<file path="config.mk">
export PLATFORM = ihp-sg13g2
export DESIGN_NAME = div_bcd_formatter_flat
export DESIGN_NICKNAME = d
export VERILOG_FILES = /design/src/rtl/div_bcd_formatter_pkg.sv /design/src/rtl/div_bcd_formatter_if.sv /design/src/rtl/div_bcd_formatter_bcd_dabble_step.sv /design/src/rtl/div_bcd_formatter.sv /design/src/flat_wrapper.sv
export SDC_FILE = /design/constraint.sdc
export NUM_CORES = 1
export LEC_CHECK = 0
export BUFFER_PORTS_ARGS = -buffer_cell sg13g2_buf_2
export CORE_MARGIN = 35
export CORE_UTILIZATION = 50
export DETAILED_ROUTE_END_ITERATION = 8
export PLACE_DENSITY = 0.75
export SLEW_MARGIN = 10
export SYNTH_ARGS = -nofsm -noshare
export SYNTH_HDL_FRONTEND = slang
export SYNTH_SLANG_ARGS = --single-unit
export TNS_END_PERCENT = 5
</file>
<file path="constraint.sdc">
create_clock -name clk -period 2.15 [get_ports clk]
set_input_delay 0.43 -clock clk [delete_from_list [all_inputs] [get_ports clk]]
set_output_delay 0.43 -clock clk [all_outputs]
set_load 0.01 [all_outputs]
</file>
<file path="src/rtl/div_bcd_formatter_pkg.sv">
// Shared types and constants for the divider BCD formatter.
package div_fmt_pkg;

    localparam int unsigned W_DEF          = 8;
    localparam int unsigned ND_DEF         = 3;
    localparam int unsigned BCD_ADJ_THRESH = 5;
    localparam int unsigned BCD_ADJ_ADD    = 3;

    typedef enum logic [1:0] {
        IDLE,
        CONV,
        DONE
    } state_t;

endpackage

</file>
<file path="src/rtl/div_bcd_formatter_if.sv">
// Operand/result handshake bundle between the divider, this formatter and the display driver.
interface div_bcd_formatter_if
    import div_fmt_pkg::*;
#(
    parameter int unsigned W  = W_DEF,
    parameter int unsigned ND = ND_DEF
);

    logic            in_valid;
    logic            in_ready;
    logic [W-1:0]    quo;
    logic [W-1:0]    rem;
    logic            dbz;
    logic            out_valid;
    logic            out_ready;
    logic [4*ND-1:0] q_bcd;
    logic [4*ND-1:0] r_bcd;
    logic            err;

    modport master (
        output in_valid, quo, rem, dbz, out_ready,
        input  in_ready, out_valid, q_bcd, r_bcd, err
    );

    modport slave (
        input  in_valid, quo, rem, dbz, out_ready,
        output in_ready, out_valid, q_bcd, r_bcd, err
    );

endinterface

</file>
<file path="src/rtl/div_bcd_formatter_bcd_dabble_step.sv">
// One double-dabble iteration: add 3 to every BCD digit >= 5, then shift {bcd,bin} left by one.
module bcd_dabble_step
    import div_fmt_pkg::*;
#(
    parameter int unsigned W  = W_DEF,
    parameter int unsigned ND = ND_DEF
) (
    input  logic [4*ND-1:0] i_bcd,
    input  logic [W-1:0]    i_bin,
    output logic [4*ND-1:0] o_bcd,
    output logic [W-1:0]    o_bin
);

    logic [4*ND-1:0] w_adj;

    // Per-digit adjust followed by the combined left shift.
    always_comb begin
        w_adj = i_bcd;
        for (int unsigned d = 0; d < ND; d++) begin
            if (i_bcd[4*d +: 4] >= 4'(BCD_ADJ_THRESH)) begin
                w_adj[4*d +: 4] = i_bcd[4*d +: 4] + 4'(BCD_ADJ_ADD);
            end
        end
        {o_bcd, o_bin} = {w_adj, i_bin} << 1;
    end

endmodule

</file>
<file path="src/rtl/div_bcd_formatter.sv">
// Captures divider quotient/remainder/dbz, converts both to BCD in W steps, presents with valid/ready.
module div_bcd_formatter
    import div_fmt_pkg::*;
#(
    parameter int unsigned W  = W_DEF,
    parameter int unsigned ND = ND_DEF
) (
    input logic                clk,
    input logic                rst,
    div_bcd_formatter_if.slave bus
);

    localparam int unsigned CNT_W = $clog2(W + 1);

    state_t           r_state;
    state_t           w_next;
    logic [CNT_W-1:0] r_cnt;
    logic [W-1:0]     r_qbin;
    logic [W-1:0]     r_rbin;
    logic [4*ND-1:0]  r_qacc;
    logic [4*ND-1:0]  r_racc;
    logic             r_dbz;
    logic [4*ND-1:0]  r_q_bcd;
    logic [4*ND-1:0]  r_r_bcd;
    logic             r_err;

    logic             w_in_ready;
    logic             w_out_valid;
    logic             w_last;
    logic [W-1:0]     w_qbin_nxt;
    logic [W-1:0]     w_rbin_nxt;
    logic [4*ND-1:0]  w_qacc_nxt;
    logic [4*ND-1:0]  w_racc_nxt;

    bcd_dabble_step #(.W(W), .ND(ND)) u_step_q (
        .i_bcd (r_qacc),
        .i_bin (r_qbin),
        .o_bcd (w_qacc_nxt),
        .o_bin (w_qbin_nxt)
    );

    bcd_dabble_step #(.W(W), .ND(ND)) u_step_r (
        .i_bcd (r_racc),
        .i_bin (r_rbin),
        .o_bcd (w_racc_nxt),
        .o_bin (w_rbin_nxt)
    );

    // State register.
    always_ff @(posedge clk) begin
        if (rst) begin
            r_state <= IDLE;
        end else begin
            r_state <= w_next;
        end
    end

    // Next-state and handshake outputs.
    always_comb begin
        w_next      = r_state;
        w_in_ready  = 1'b0;
        w_out_valid = 1'b0;
        w_last      = (r_cnt == CNT_W'(W - 1));
        unique case (r_state)
            IDLE: begin
                w_in_ready = 1'b1;
                if (bus.in_valid) w_next = CONV;
            end
            CONV: begin
                if (w_last) w_next = DONE;
            end
            DONE: begin
                w_out_valid = 1'b1;
                if (bus.out_ready) w_next = IDLE;
            end
            default: w_next = IDLE;
        endcase
    end

    // Operand capture, conversion iterations and result registers.
    always_ff @(posedge clk) begin
        if (rst) begin
            r_cnt   <= '0;
            r_qbin  <= '0;
            r_rbin  <= '0;
            r_qacc  <= '0;
            r_racc  <= '0;
            r_dbz   <= 1'b0;
            r_q_bcd <= '0;
            r_r_bcd <= '0;
            r_err   <= 1'b0;
        end else begin
            unique case (r_state)
                IDLE: begin
                    if (bus.in_valid) begin
                        r_qbin <= bus.quo;
                        r_rbin <= bus.rem;
                        r_dbz  <= bus.dbz;
                        r_qacc <= '0;
                        r_racc <= '0;
                        r_cnt  <= '0;
                    end
                end
                CONV: begin
                    r_qacc <= w_qacc_nxt;
                    r_racc <= w_racc_nxt;
                    r_qbin <= w_qbin_nxt;
                    r_rbin <= w_rbin_nxt;
                    r_cnt  <= r_cnt + 1'b1;
                    if (w_last) begin
                        r_q_bcd <= w_qacc_nxt;
                        r_r_bcd <= w_racc_nxt;
                        r_err   <= r_dbz;
                    end
                end
                default: ;
            endcase
        end
    end

    assign bus.in_ready  = w_in_ready;
    assign bus.out_valid = w_out_valid;
    assign bus.q_bcd     = r_q_bcd;
    assign bus.r_bcd     = r_r_bcd;
    assign bus.err       = r_err;

endmodule

</file>
<file path="src/flat_wrapper.sv">
// flat-port wrapper written by rule: the top's interface ports become plain ports
module div_bcd_formatter_flat import div_fmt_pkg::*;
#(
    parameter int unsigned W  = W_DEF,
    parameter int unsigned ND = ND_DEF
)
  (clk, rst, bus_in_valid, bus_quo, bus_rem, bus_dbz, bus_out_ready, bus_in_ready, bus_out_valid, bus_q_bcd, bus_r_bcd, bus_err);
  div_bcd_formatter_if #(.W(W), .ND(ND)) bus_i ();
  input logic clk;
  input logic rst;
  input wire logic [$bits(bus_i.in_valid)-1:0] bus_in_valid;
  input wire logic [$bits(bus_i.quo)-1:0] bus_quo;
  input wire logic [$bits(bus_i.rem)-1:0] bus_rem;
  input wire logic [$bits(bus_i.dbz)-1:0] bus_dbz;
  input wire logic [$bits(bus_i.out_ready)-1:0] bus_out_ready;
  output wire logic [$bits(bus_i.in_ready)-1:0] bus_in_ready;
  output wire logic [$bits(bus_i.out_valid)-1:0] bus_out_valid;
  output wire logic [$bits(bus_i.q_bcd)-1:0] bus_q_bcd;
  output wire logic [$bits(bus_i.r_bcd)-1:0] bus_r_bcd;
  output wire logic [$bits(bus_i.err)-1:0] bus_err;
  assign bus_i.in_valid = bus_in_valid;
  assign bus_i.quo = bus_quo;
  assign bus_i.rem = bus_rem;
  assign bus_i.dbz = bus_dbz;
  assign bus_i.out_ready = bus_out_ready;
  assign bus_in_ready = bus_i.in_ready;
  assign bus_out_valid = bus_i.out_valid;
  assign bus_q_bcd = bus_i.q_bcd;
  assign bus_r_bcd = bus_i.r_bcd;
  assign bus_err = bus_i.err;
  div_bcd_formatter #(.W(W), .ND(ND)) u_core (.clk(clk), .rst(rst), .bus(bus_i));
endmodule
</file>
======== After elaboration in Yosys (flattened, before gate mapping) ========
Index checks and enable logic that the tools add are counted.
word-level totals
  output and inout bits ................... 27
  bits in registers ....................... 72
  logic and storage cells ................. 56
operators by class
  muxes and demuxes ....................... 21
  order comparisons ....................... 6
  $add $sub $neg .......................... 7
  eq/ne operators ......................... 6
  reduce and logical (&&, ||, !) cells .... 6
operator list
  operator                                                            count
  case mux 12 bit (2 select lines)                                    2
  case mux 8 bit (2 select lines)                                     2
  greater-or-equal comparator 4 x 3 -> 1 bit (second input constant)  6
  2-to-1 mux 4 bit                                                    5
  adder 4 x 2 -> 4 bit (second input constant)                        4
  2-to-1 mux 8 bit                                                    2
  2-to-1 mux 12 bit                                                   1
  case mux 4 bit (2 select lines)                                     1
  adder 3 x 2 -> 3 bit (second input constant)                        2
  2-to-1 mux 2 bit                                                    3
  2-to-1 mux 3 bit                                                    2
  case mux 2 bit (3 select lines)                                     1
  AND reduction 2 bit                                                 3
  adder 4 x 1 -> 4 bit (second input constant)                        1
  == test 4 x 3 -> 1 bit (second input constant)                      1
  inequality test 2 bit (second input constant)                       2
  AND reduction 3 bit                                                 1
  == test 2 x 1 -> 1 bit (second input constant)                      1
  == test 2 bit (second input constant)                               1
  logical NOT 2 bit                                                   1
  2-to-1 mux 1 bit                                                    2
  inequality test 2 x 1 -> 1 bit (second input constant)              1
  nonzero test 2 bit                                                  1

======== Depth between registers and ports, before layout ========
Gate-level depths: netlist of the first run.
  word-level depth ........................ 3
  mapped depth ............................ 7

======== Modules after synthesis ========
A second synthesis of the first run with hierarchy kept.
unflattened totals
  cell total of the unflattened synthesis .. 412
  area, all modules ....................... 6666.9 µm²
by module, submodules not included
  module             instances  cells each  area each (µm²)
  div_bcd_formatter  1          320         5861.3
  bcd_dabble_step    2          46          402.8

======== Least setup slack after synthesis of the first run ========
OpenSTA, ideal clock, no wires.
  kind .................................... input -> register
  start point ............................. input port bus_in_valid
  end point ............................... register u_core.r_qbin[1]
  setup slack ............................. 1.110 ns
  cell stages on the path ................. 6
  data arrival time ....................... 0.911 ns
  setup time .............................. 0.130 ns
  path buffers ............................ 2
  required time ........................... 2.020 ns
  path through ............................ or2_1 > nand2_1 > buf_4 > buf_4 > nor2_1 > nor3_1
between the ends
  longest elaborated chain between the ends .. 2
ends and longest elaborated chain
  what                                    line                      text
  start, declared                         flat_wrapper.sv:11        input wire logic [$bits(bus_i.in_valid)-1:0] bus_in_valid;
  inequality test 2 bit (no source line)  --
  AND reduction 2 bit (no source line)    --
  end signal, assigned                    div_bcd_formatter.sv:96   r_qbin <= bus.quo;
  end signal, assigned                    div_bcd_formatter.sv:107  r_qbin <= w_qbin_nxt;
  end, declared                           div_bcd_formatter.sv:18   logic [W-1:0] r_qbin;
Every way passes these cells.
A chain may end at the register's enable or synchronous reset.

======== Worst setup path after layout of the first run ========
  start point ............................. register u_core.r_state[1]
  end point ............................... output port bus_out_valid
between the ends
  longest elaborated chain between the ends .. 2
ends and longest elaborated chain
  what                    line                     text
  start, declared         div_bcd_formatter.sv:15  state_t r_state;
  start signal, assigned  div_bcd_formatter.sv:54  r_state <= w_next;
  == test 2 bit           div_bcd_formatter.sv:64  unique case (r_state)
  2-to-1 mux 1 bit        div_bcd_formatter.sv:64
  end, declared           flat_wrapper.sv:17       output wire logic [$bits(bus_i.out_valid)-1:0] bus_out_valid;
Every way passes these cells.

==> results of run 1 <==
power by group through the flow:
stage | clock network (mW) | logic (mW) | registers [mW]
after floorplan | 0 | 0.113 | 1.87
after global placement | 0 | 0.126 | 1.88
after detailed placement | 0 | 0.130 | 1.88
after CTS | 0.953 | 0.130 | 1.86
after global routing | 1.02 | 0.148 | 1.86
final | 0.931 | 0.132 | 1.86
synth_stat cells, types with 3 or more instances:
master	number	area, sq um
nand3_1	11	99.79
nor3_1	33	299.4
o21ai_1	30	272.2
a22oi_1	11	119.3
buf_2	3	27.22
nand2_1	37	268.5
nor2b_1	7	63.50
nand2b_1	9	81.65
mux2_1	16	290.3
dfrbpq_1	72	3527
nor2_1	62	450.0
a221oi_1	6	87.09
inv_1	9	48.99
a21o_1	5	63.50
buf_8	6	141.5
xnor2_1	4	58.06
or2_1	7	63.50
and2_1	8	72.58
buf_4	5	72.58
buf_1	7	50.80
buf_16	3	136.1
a21oi_1	32	290.3
through the flow:
stage | hold WS [ns] | util | setup slack [ns]
CTS | 0.2491 | 0.6185 | 0.6528
finish | 0.2552 | 0.6185 | 0.6889
global route | 0.2326 | 0.6185 | 0.5631
floorplan | 0.2727 | - | 1.110
detailed placement | 0.2820 | 0.5841 | 0.6601
global placement | 0.2780 | 0.5841 | 0.7396
layer usage:
layer / routed length, um / track usage / up-vias / part of all wire
Metal5: 0 / 0 / - / 0
Metal4: 206 / 0 / 0 / 0.017
Metal3: 5338 / 0.07915 / 42 / 0.44
Metal2: 6631 / 0.1247 / 1268 / 0.54
Metal1: - / - / 1605 / -
registers in the layout, summed over array words and instances (netlist names):
register          flops
u_core.r_qbin         8
u_core.bus.r_bcd     12
u_core.bus.err        1
u_core.r_cnt          4
u_core.r_dbz          1
u_core.r_rbin         8
u_core.bus.q_bcd     12
u_core.r_qacc        12
u_core.r_state        2
u_core.r_racc        12
final timing paths:
kind / to / startpoint / depth (start not counted)
setup / recovery: bus_out_valid / u_core.r_state[1] / 4
hold / removal: u_core.r_racc[7] / rst / 2
setup reg to reg: u_core.bus.r_bcd[9] / u_core.r_cnt[0] / 5
hold reg to reg: u_core.bus.q_bcd[11] / u_core.bus.q_bcd[11] / 2
cells by family after synthesis:
kind of cell | count (synthesis) | synth area share
and+or+nand+nor | 180 | 0.2219
AOI/OAI and AO/OA | 84 | 0.1247
DFF | 72 | 0.5286
buffers and inverters | 33 | 0.07151
muxes | 16 | 0.04350
xor gates and xnor gates | 4 | 0.008701
other | 1 | 0.001088
final cells by class:
type / count / area share
clock buffers: 17 / 0.05017
flip-flops and latches: 72 / 0.4516
multi-input cells: 284 / 0.3408
clock inverters: 8 / 0.005575
tie cells: 72 / 0.06690
inverters: 9 / 0.006272
repair buffers: 73 / 0.07875
==> impl_results.rst, run 1 <==
.. list-table::
   :header-rows: 1

   * - Metric
     - Value
   * - Result of the run
     - finished with violations
   * - Failing checks
     - max-fanout violations
   * - VDD IR max
     - 0.004178 V
   * - Hold violation count in the final report
     - 0
   * - Nets
     - 550
   * - Post-Synthesis Cell Area
     - 6673 sq um
   * - Pins over their fanout limit
     - 1
   * - Number of core rows
     - 29
   * - Clock Pin Slew Worst Setup and Hold Paths
     - 0.03 ns
   * - Proportion of layout cells with a drive suffix above 1
     - 0.1271
   * - Latest clock arrival within the worst-skew pair
     - 0.34 ns
   * - GR Overflow Total
     - 0
   * - Port bufs
     - 47
   * - Overall fraction of global-route tracks in use
     - 0.04980
   * - Largest net degree at the start of global routing
     - 17
   * - Proportion of power drawn by combinational gates
     - 0.045
   * - Effective utilization at floorplan
     - 0.5284
   * - Chip width
     - 185.5 um
   * - Total of endpoints with negative setup slack in the final report
     - 0
   * - H-tree lvl count
     - 4
   * - Hold-fix buffers at CTS
     - 0
   * - Worst EP required
     - 1.72 ns
   * - Count of placed standard cells including taps
     - 510
   * - Die height
     - 185.5 um
   * - Number of gates resized after CTS
     - 0
   * - DP HPWL
     - 9513 um
   * - DR iter-0 viols
     - 114
   * - Slowest-stage cell, CP
     - dfrbpq_1
   * - Critical Setup Path Class
     - reg -> out
   * - Cell chain of the critical path
     - buf_1 > inv_1 > nor2_1 > buf_2
   * - Max-Cap Viols
     - 0
   * - # clock sinks
     - 72
   * - Vias per cell
     - 5.449
   * - Total count of max-transition violations in the final report
     - 0
   * - Critical path peak fanout
     - 6
   * - Synthesized area divided by synthesized cell count
     - 17.11 sq um
   * - Combined area of the multi-input logic cells
     - 2662 sq um
   * - Peak per-stage delay on the critical path
     - 0.22 ns
   * - Top flip-flop cell by instance count after synthesis
     - dfrbpq_1
   * - Layout overhead on the synthesized area
     - 17.05%
   * - TritonCTS clock tree
     - done
   * - Share of total power consumed by net switching
     - 0.1549
   * - Post-CTS setup buffer count
     - 0
   * - Placed Instance Area
     - 7376 sq um
   * - Via count of the first global-routing pass
     - 3013
   * - Clock Skews
     - 0.01192 ns
   * - Synth warn
     - 1
   * - Maximum clock rate
     - 684.4 MHz
   * - Arrival time worst endpoint
     - 1.03 ns
   * - CTS Root Buffer Type
     - buf_4
   * - Proportion of power drawn by the clock network
     - 0.319
   * - Post-Layout Inst Area
     - 7811 sq um
   * - Number of tap instances
     - 0
   * - Cells after synthesis
     - 390
   * - Sequential area share after synthesis
     - 0.5286
   * - Count of different cell masters after synthesis
     - 29
   * - Crit-path leading delay family
     - buffers and inverters
   * - Antenna diode count
     - 0
   * - Number of detailed-route iterations in the first pass
     - 4
   * - Wire length per cell after detailed routing
     - 22.76 um
   * - Overall routed net length
     - 12180 um
   * - Register share of total power
     - 0.636
   * - Pwr Density
     - 374.2 nW/um^2
   * - Power Internal
     - 2.470 mW
   * - Critical path launch point type
     - flop
   * - Setup repair after global routing missed its margin
     - no
   * - Core Region
     - 12630 sq um
   * - Clock buffers created by TritonCTS
     - 17
   * - Total design power
     - 2.923 mW
   * - Number of buffers on the longest clock path
     - 2
   * - Number of nets still failing antenna checks after routing
     - 0
   * - Total area of sequential cells
     - 3527 sq um
   * - Buffers & Inverters on Critical Path
     - 3
   * - Critical Path Sink Type
     - output port
   * - Global placer's final weighted congestion
     - 0.5059
   * - Least-Margin Pin Slew
     - 0.3486 ns
   * - Period Utilization, post-route
     - 0.6796
   * - DRC
     - 0
   * - Filler cells
     - 651
   * - Hold Crit Class
     - in -> reg
   * - Final standard cell count with taps included and fillers excluded
     - 535
   * - Power dissipated by switching net loads
     - 0.4527 mW
   * - Slack of the worst reg-to-reg path
     - 0.82 ns
   * - Number of antenna violations at the first check in global routing
     - 0
   * - # IOs
     - 48
   * - Most frequent cells in the layout
     - dfrbpq_1 (72), tiehi (72), nor2_1 (62), buf_2 (47), nand2_1 (37)
   * - Global-route wire length before repair
     - 19450 um
   * - Slew Limit Headroom
     - 0.8610
   * - Final sum of negative setup slack
     - 0 ns
   * - Clock period minus worst slack
     - 1.461 ns
   * - Static leakage
     - 341.2 nW
   * - DR vias
     - 2915
   * - Register bit count reported by yosys
     - 72
   * - Overall die area
     - 34420 sq um
No activity file was read; power rests on OpenSTA's default activity.
==> run 2, diff against run 1 <==
--- a/config.mk
+++ b/config.mk
@@ -5,6 +5,7 @@
 export SDC_FILE = /design/constraint.sdc
 export NUM_CORES = 1
 export LEC_CHECK = 0
+export ABC_AREA = 1
 export BUFFER_PORTS_ARGS = -buffer_cell sg13g2_buf_2
 export CORE_MARGIN = 35
 export CORE_UTILIZATION = 50
==> constraint.sdc (replaced) <==
create_clock -name clk -period 1.5 [get_ports clk]
set_input_delay 0.3 -clock clk [delete_from_list [all_inputs] [get_ports clk]]
set_output_delay 0.3 -clock clk [all_outputs]
set_load 0.01 [all_outputs]
==> impl_results.rst, run 2 <==
.. list-table::
   :header-rows: 1

   * - Metric
     - Value
   * - Number of gates resized after CTS
     - 0
   * - Slack of the worst reg-to-reg path
     - 0.20 ns
   * - Core Region
     - 12420 sq um
   * - Most frequent cells in the layout
     - nand2_1 (91), dfrbpq_1 (72), tiehi (72), a21oi_1 (63), buf_2 (52)
   * - Number of core rows
     - 29
   * - Synth warn
     - 1
   * - Hold violation count in the final report
     - 0
   * - Start point of the worst min-delay path
     - rst
   * - Antenna diode count
     - 0
   * - Most common cell after layout, fill and taps aside
     - nand2_1
   * - VDD IR max
     - 0.008327 V
   * - Number of detailed-route iterations in the first pass
     - 4
   * - Cells after synthesis
     - 420
   * - GR Metal2 Demand/Resource
     - 0.1265
   * - Overall fraction of global-route tracks in use
     - 0.04968
   * - Max-Cap Viols
     - 0
   * - Effective utilization at floorplan
     - 0.5180
   * - Number of nets still failing antenna checks after routing
     - 0
   * - Global placer's final weighted congestion
     - 0.4879
   * - TritonCTS clock tree
     - done
   * - Critical path peak fanout
     - 8
   * - Cell type with the highest aggregate area in the netlist
     - dfrbpq_1
   * - # IOs
     - 48
   * - Clock period minus worst slack
     - 1.297 ns
   * - Vias per cell
     - 5.240
   * - DR vias
     - 3018
   * - CP startpoint
     - u_core.r_state[0]
   * - Leading post-synthesis cells by cell area
     - dfrbpq_1 (55%), nand2_1 (10%), a21oi_1 (8.9%)
   * - Hold-fix buffers at CTS
     - 0
   * - Overall die area
     - 33640 sq um
   * - Clock Pin Slew Worst Setup and Hold Paths
     - 0.03 ns
   * - Setup repair after global routing missed its margin
     - no
   * - Overall routed net length
     - 12270 um
   * - Number of antenna violations at the first check in global routing
     - 0
   * - Filler cells
     - 686
   * - Post-Synthesis Cell Area
     - 6432 sq um
   * - CTS Root Buffer Type
     - buf_4
   * - Busiest metal layer after global routing
     - Metal2
   * - Most frequently used cell type in the post-synthesis netlist
     - nand2_1
   * - Count of different cell masters after synthesis
     - 24
   * - Proportion of layout cells with a drive suffix above 1
     - 0.1319
   * - Pins over their fanout limit
     - 1
   * - Arrival time worst endpoint
     - 1.50 ns
   * - Hold Crit Class
     - in -> reg
   * - Sequential area share after synthesis
     - 0.5484
   * - Critical R2R Launch
     - u_core.r_state[0]
   * - Clock buffers created by TritonCTS
     - 17
   * - Total of endpoints with negative setup slack in the final report
     - 0
   * - Nets
     - 591
   * - Cell types with the highest counts after synthesis
     - nand2_1 (91), dfrbpq_1 (72), a21oi_1 (63), nor2_1 (40), inv_1 (34)
   * - Register bit count reported by yosys
     - 72
   * - Pwr Density
     - 535.5 nW/um^2
   * - DR iter-0 viols
     - 106
   * - Maximum clock rate
     - 771.3 MHz
   * - Final sum of negative setup slack
     - 0 ns
   * - Latest clock arrival within the worst-skew pair
     - 0.33 ns
   * - Metal3 track demand over resource
     - 0.07663
   * - Least-Margin Pin Slew
     - 0.2123 ns
   * - Layout overhead on the synthesized area
     - 22.06%
   * - Critical Setup Path Class
     - reg -> reg
   * - Post-synth top area share
     - 0.5484
   * - Clock Skews
     - 0.002814 ns
   * - Critical path launch point type
     - flop
   * - Metal4 Resource Use GR
     - 0.0009079
   * - Number of buffers on the longest clock path
     - 2
   * - Global-route wire length before repair
     - 19040 um
   * - Result of the run
     - finished with violations
   * - # clock sinks
     - 72
   * - Utilization after layout
     - 0.6322
   * - Die height
     - 183.4 um
   * - Static leakage
     - 315.5 nW
   * - Via count of the first global-routing pass
     - 3081
   * - Post-CTS setup buffer count
     - 0
   * - Total count of max-transition violations in the final report
     - 0
   * - Wire length per cell after detailed routing
     - 21.30 um
   * - Largest net degree at the start of global routing
     - 17
   * - GR Overflow Total
     - 0
   * - Synthesized area divided by synthesized cell count
     - 15.31 sq um
   * - Critical Path Sink Type
     - flop
   * - Failing checks
     - max-fanout violations
   * - Number of tap instances
     - 0
   * - Top flip-flop cell by instance count after synthesis
     - dfrbpq_1
   * - Slew Limit Headroom
     - 0.9153
   * - DP HPWL
     - 9779 um
   * - Chip width
     - 183.4 um
   * - Worst EP required
     - 1.70 ns
   * - DRC
     - 0
   * - H-tree lvl count
     - 4
   * - Period Utilization, post-route
     - 0.8644
   * - Port bufs
     - 47
==> run 2: changes by cell type in the layout (fill, tap and decap cells not counted), sizes merged, moves of 6 or more <==
| cell | before | now |
|---|---|---|
| nor2 | 63 | 41 |
| nor3 | 34 | 4 |
| inv | 17 | 45 |
| or2 | 7 | 0 |
| buf | 90 | 99 |
| and2 | 8 | 0 |
| xnor2 | 4 | 10 |
| a21oi | 32 | 63 |
| nor2b | 7 | 16 |
| nand2 | 37 | 93 |
| mux2 | 16 | 0 |
==> run 2: final cells by class <==
class                   count  area (sq um)  share of cell area
repair buffers             82         689.5             0.08782
multi-input cells         288          2466              0.3141
flip-flops and latches     72          3527              0.4493
inverters                  37         210.5             0.02681
tie cells                  72         522.5             0.06656
clock buffers              17         391.9             0.04992
clock inverters             8         43.55            0.005547
==> run 2: worst max-delay path, cell delays in order, from the launching register on <==
cell and delay (ns):
dfrbpq_1 0.22, nand2_1 0.16, buf_1 0.20, inv_1 0.18
buf_1 0.22, nand2_1 0.11, a21oi_1 0.08
==> run 2: path summary, 6_finish.rpt <==
path         cells past startpoint                 to
min reg2reg                      2    u_core.r_cnt[2]
min                              2  u_core.r_state[1]
max                              6   u_core.r_qacc[4]
max reg2reg                      6   u_core.r_qacc[4]
==> run 2: power breakdown <==
group	total, mW	switching, mW	internal (mW)
combinational	0.188	0.121	0.0663
clock	1.35	0.529	0.819
sequential	2.67	0.0164	2.65
total	4.20	0.667	3.54
==> run 2: kinds of logic after synthesis <==
group / count (synthesis) / share of synthesized area
other cells: 1 / 0.001128
compound gates: 105 / 0.1523
buf+inv: 59 / 0.06714
flops: 72 / 0.5484
xor+xnor: 10 / 0.02257
simple gates: 173 / 0.2085
==> run 2: through the flow <==
stage / worst slack (ns) / std cells / total power [mW] / cell area (sq um) / hold slack, ns
detailed placement: 0.1892 / 551 / 2.879 / 7415 / 0.2837
global route: 0.07761 / 576 / 4.323 / 7851 / 0.1229
finish: 0.2035 / 576 / 4.204 / 7851 / 0.1538
CTS: 0.1757 / 576 / 4.228 / 7851 / 0.1418
floorplan: 0.5506 / 491 / 2.816 / 6947 / 0.2655
global placement: 0.2153 / 551 / 2.873 / 7415 / 0.2775
==> run 2: per-layer routing <==
layer,vias to the layer above,routed length [um]
Metal1,1647,-
Metal4,0,530
Metal3,79,5094
Metal5,-,0
Metal2,1292,6645
==> run 3, diff against run 2 <==
--- a/config.mk
+++ b/config.mk
@@ -11,6 +11,7 @@
 export CORE_UTILIZATION = 50
 export DETAILED_ROUTE_END_ITERATION = 8
 export PLACE_DENSITY = 0.75
+export RECOVER_POWER = 100
 export SLEW_MARGIN = 10
 export SYNTH_ARGS = -nofsm -noshare
 export SYNTH_HDL_FRONTEND = slang
==> impl_results.rst, run 3 (synthesis results as in run 2) <==
.. list-table::
   :header-rows: 1

   * - Metric
     - Value
   * - Metal3 track demand over resource
     - 0.07663
   * - Critical Setup Path Class
     - reg -> reg
   * - DR vias
     - 3028
   * - Setup repair after global routing missed its margin
     - no
   * - Slowest-stage cell, CP
     - buf_1
   * - Critical path peak fanout
     - 8
   * - Slack of the worst reg-to-reg path
     - 0.19 ns
   * - Core Region
     - 12420 sq um
   * - Pwr Density
     - 541.3 nW/um^2
   * - # clock sinks
     - 72
   * - Pins over their fanout limit
     - 1
   * - Number of tap instances
     - 0
   * - Number of buffers on the longest clock path
     - 2
   * - Worst EP required
     - 1.70 ns
   * - Hold-fix buffers at CTS
     - 0
   * - Most frequent cells in the layout
     - nand2_1 (93), dfrbpq_1 (72), tiehi (72), a21oi_1 (63), buf_1 (60)
   * - Failing checks
     - max-fanout violations
   * - Number of core rows
     - 29
   * - Nets
     - 591
   * - Post-CTS setup buffer count
     - 0
   * - Placed Instance Area
     - 7415 sq um
   * - Overall die area
     - 33640 sq um
   * - DP HPWL
     - 9779 um
   * - Peak per-stage delay on the critical path
     - 0.22 ns
   * - Combined area of the multi-input logic cells
     - 2451 sq um
   * - Wire length on Metal2
     - 6795 um
   * - Hold violation count in the final report
     - 0
   * - Most common cell after layout, fill and taps aside
     - nand2_1
   * - Crit-path leading delay family
     - buffers and inverters
   * - Number of detailed-route iterations in the first pass
     - 4
   * - Clock Skews
     - 0.003191 ns
   * - Period Utilization, post-route
     - 0.8760
   * - Routed wire length on Metal4
     - 332 um
   * - Max-Cap Viols
     - 0
   * - Number of gates resized after CTS
     - 0
   * - Post-Layout Inst Area
     - 7773 sq um
   * - Wire length per cell after detailed routing
     - 21.27 um
   * - Arrival time worst endpoint
     - 1.52 ns
   * - Overall routed net length
     - 12250 um
   * - Critical path launch point type
     - flop
   * - VDD IR max
     - 0.008298 V
   * - Cell chain of the critical path
     - inv_1 > nand2_1 > buf_1 > inv_1 > buf_1 > nand2_1 > a21oi_1
   * - Static leakage
     - 315.6 nW
   * - Final setup margin
     - 0.1861 ns
   * - Effective utilization at floorplan
     - 0.5180
   * - Critical Path Sink Type
     - flop
   * - Chip width
     - 183.4 um
   * - Global-route wire length before repair
     - 19040 um
   * - Via count of the first global-routing pass
     - 3081
   * - Overall fraction of global-route tracks in use
     - 0.04968
   * - Proportion of layout cells with a drive suffix above 1
     - 0.06771
   * - Final sum of negative setup slack
     - 0 ns
   * - Port bufs
     - 47
   * - Least-Margin Pin Slew
     - 0.2141 ns
   * - Largest net degree at the start of global routing
     - 17
   * - Number of antenna violations at the first check in global routing
     - 0
   * - # IOs
     - 48
   * - GR Overflow Total
     - 0
   * - CTS Root Buffer Type
     - buf_4
   * - Metal4 Resource Use GR
     - 0.0009079
   * - Layout overhead on the synthesized area
     - 20.85%
   * - Result of the run
     - finished with violations
   * - TritonCTS clock tree
     - done
   * - H-tree lvl count
     - 4
   * - Slew Limit Headroom
     - 0.9146
   * - Busiest metal layer after global routing
     - Metal2
   * - Total count of max-transition violations in the final report
     - 0
   * - Routed wl Metal3
     - 5121 um
   * - Filler cells
     - 702
   * - Antenna diode count
     - 0
   * - DRC
     - 0
   * - Total of endpoints with negative setup slack in the final report
     - 0
   * - Latest clock arrival within the worst-skew pair
     - 0.33 ns
   * - Die height
     - 183.4 um
   * - GR Metal2 Demand/Resource
     - 0.1265
   * - Clock buffers created by TritonCTS
     - 17
   * - Number of nets still failing antenna checks after routing
     - 0
   * - Global placer's final weighted congestion
     - 0.4879
   * - Total area of sequential cells
     - 3527 sq um
   * - Post-placement worst setup slack
     - 0.1892 ns
   * - Vias per cell
     - 5.257
   * - DR iter-0 viols
     - 128
   * - Clock Pin Slew Worst Setup and Hold Paths
     - 0.03 ns
   * - Maximum clock rate
     - 761.1 MHz
   * - Clock period minus worst slack
     - 1.314 ns
   * - Buffers & Inverters on Critical Path
     - 4
   * - Hold Crit Class
     - in -> reg
## run 3: cell types whose count changed in the layout (fill, tap and decap cells not counted), moves of 2 or more
cell / previous run / this run
buf_2: 52 / 22
buf_1: 30 / 60
nand2_2: 2 / 0
inv_2: 2 / 0
nand2_1: 91 / 93
inv_1: 42 / 45
## run 3: final timing paths
| path | cells past startpoint | from | endpoint |
|---|---|---|---|
| hold reg to reg | 2 | u_core.r_cnt[2] | u_core.r_cnt[2] |
| setup / recovery | 7 | u_core.r_state[1] | u_core.r_qacc[4] |
| setup reg to reg | 7 | u_core.r_state[1] | u_core.r_qacc[4] |
| hold / removal | 2 | rst | u_core.r_state[1] |
## run 3: where the power goes
part / total, mW / internal [mW] / switching, mW
Clock: 1.35 / 0.819 / 0.534
Sequential: 2.67 / 2.65 / 0.0161
Combinational: 0.187 / 0.0648 / 0.122
Total: 4.21 / 3.54 / 0.672
## run 3: final cells by class
type                       instances  share of cell area
tie                               72             0.06723
inverter                          37             0.02591
timing repair buffer              82             0.08170
multi-input combinational        288              0.3154
sequential                        72              0.4538
clock buffer                      17             0.05042
clock inverter                     8            0.005602
## run 3: layer usage
layer,part of all wire,vias up
Metal1,-,1647
Metal5,0,-
Metal3,0.42,61
Metal2,0.55,1320
Metal4,0.027,0
## run 3: stage by stage
stage / util / total power [mW] / std cells / hold WS, ns
after floorplan: - / 2.816 / 491 / 0.2655
after global placement: 0.5972 / 2.873 / 551 / 0.2775
after CTS: 0.6322 / 4.228 / 576 / 0.1418
after global routing: 0.6260 / 4.320 / 576 / 0.1229
after detailed placement: 0.5972 / 2.879 / 551 / 0.2837
final: 0.6260 / 4.207 / 576 / 0.1520
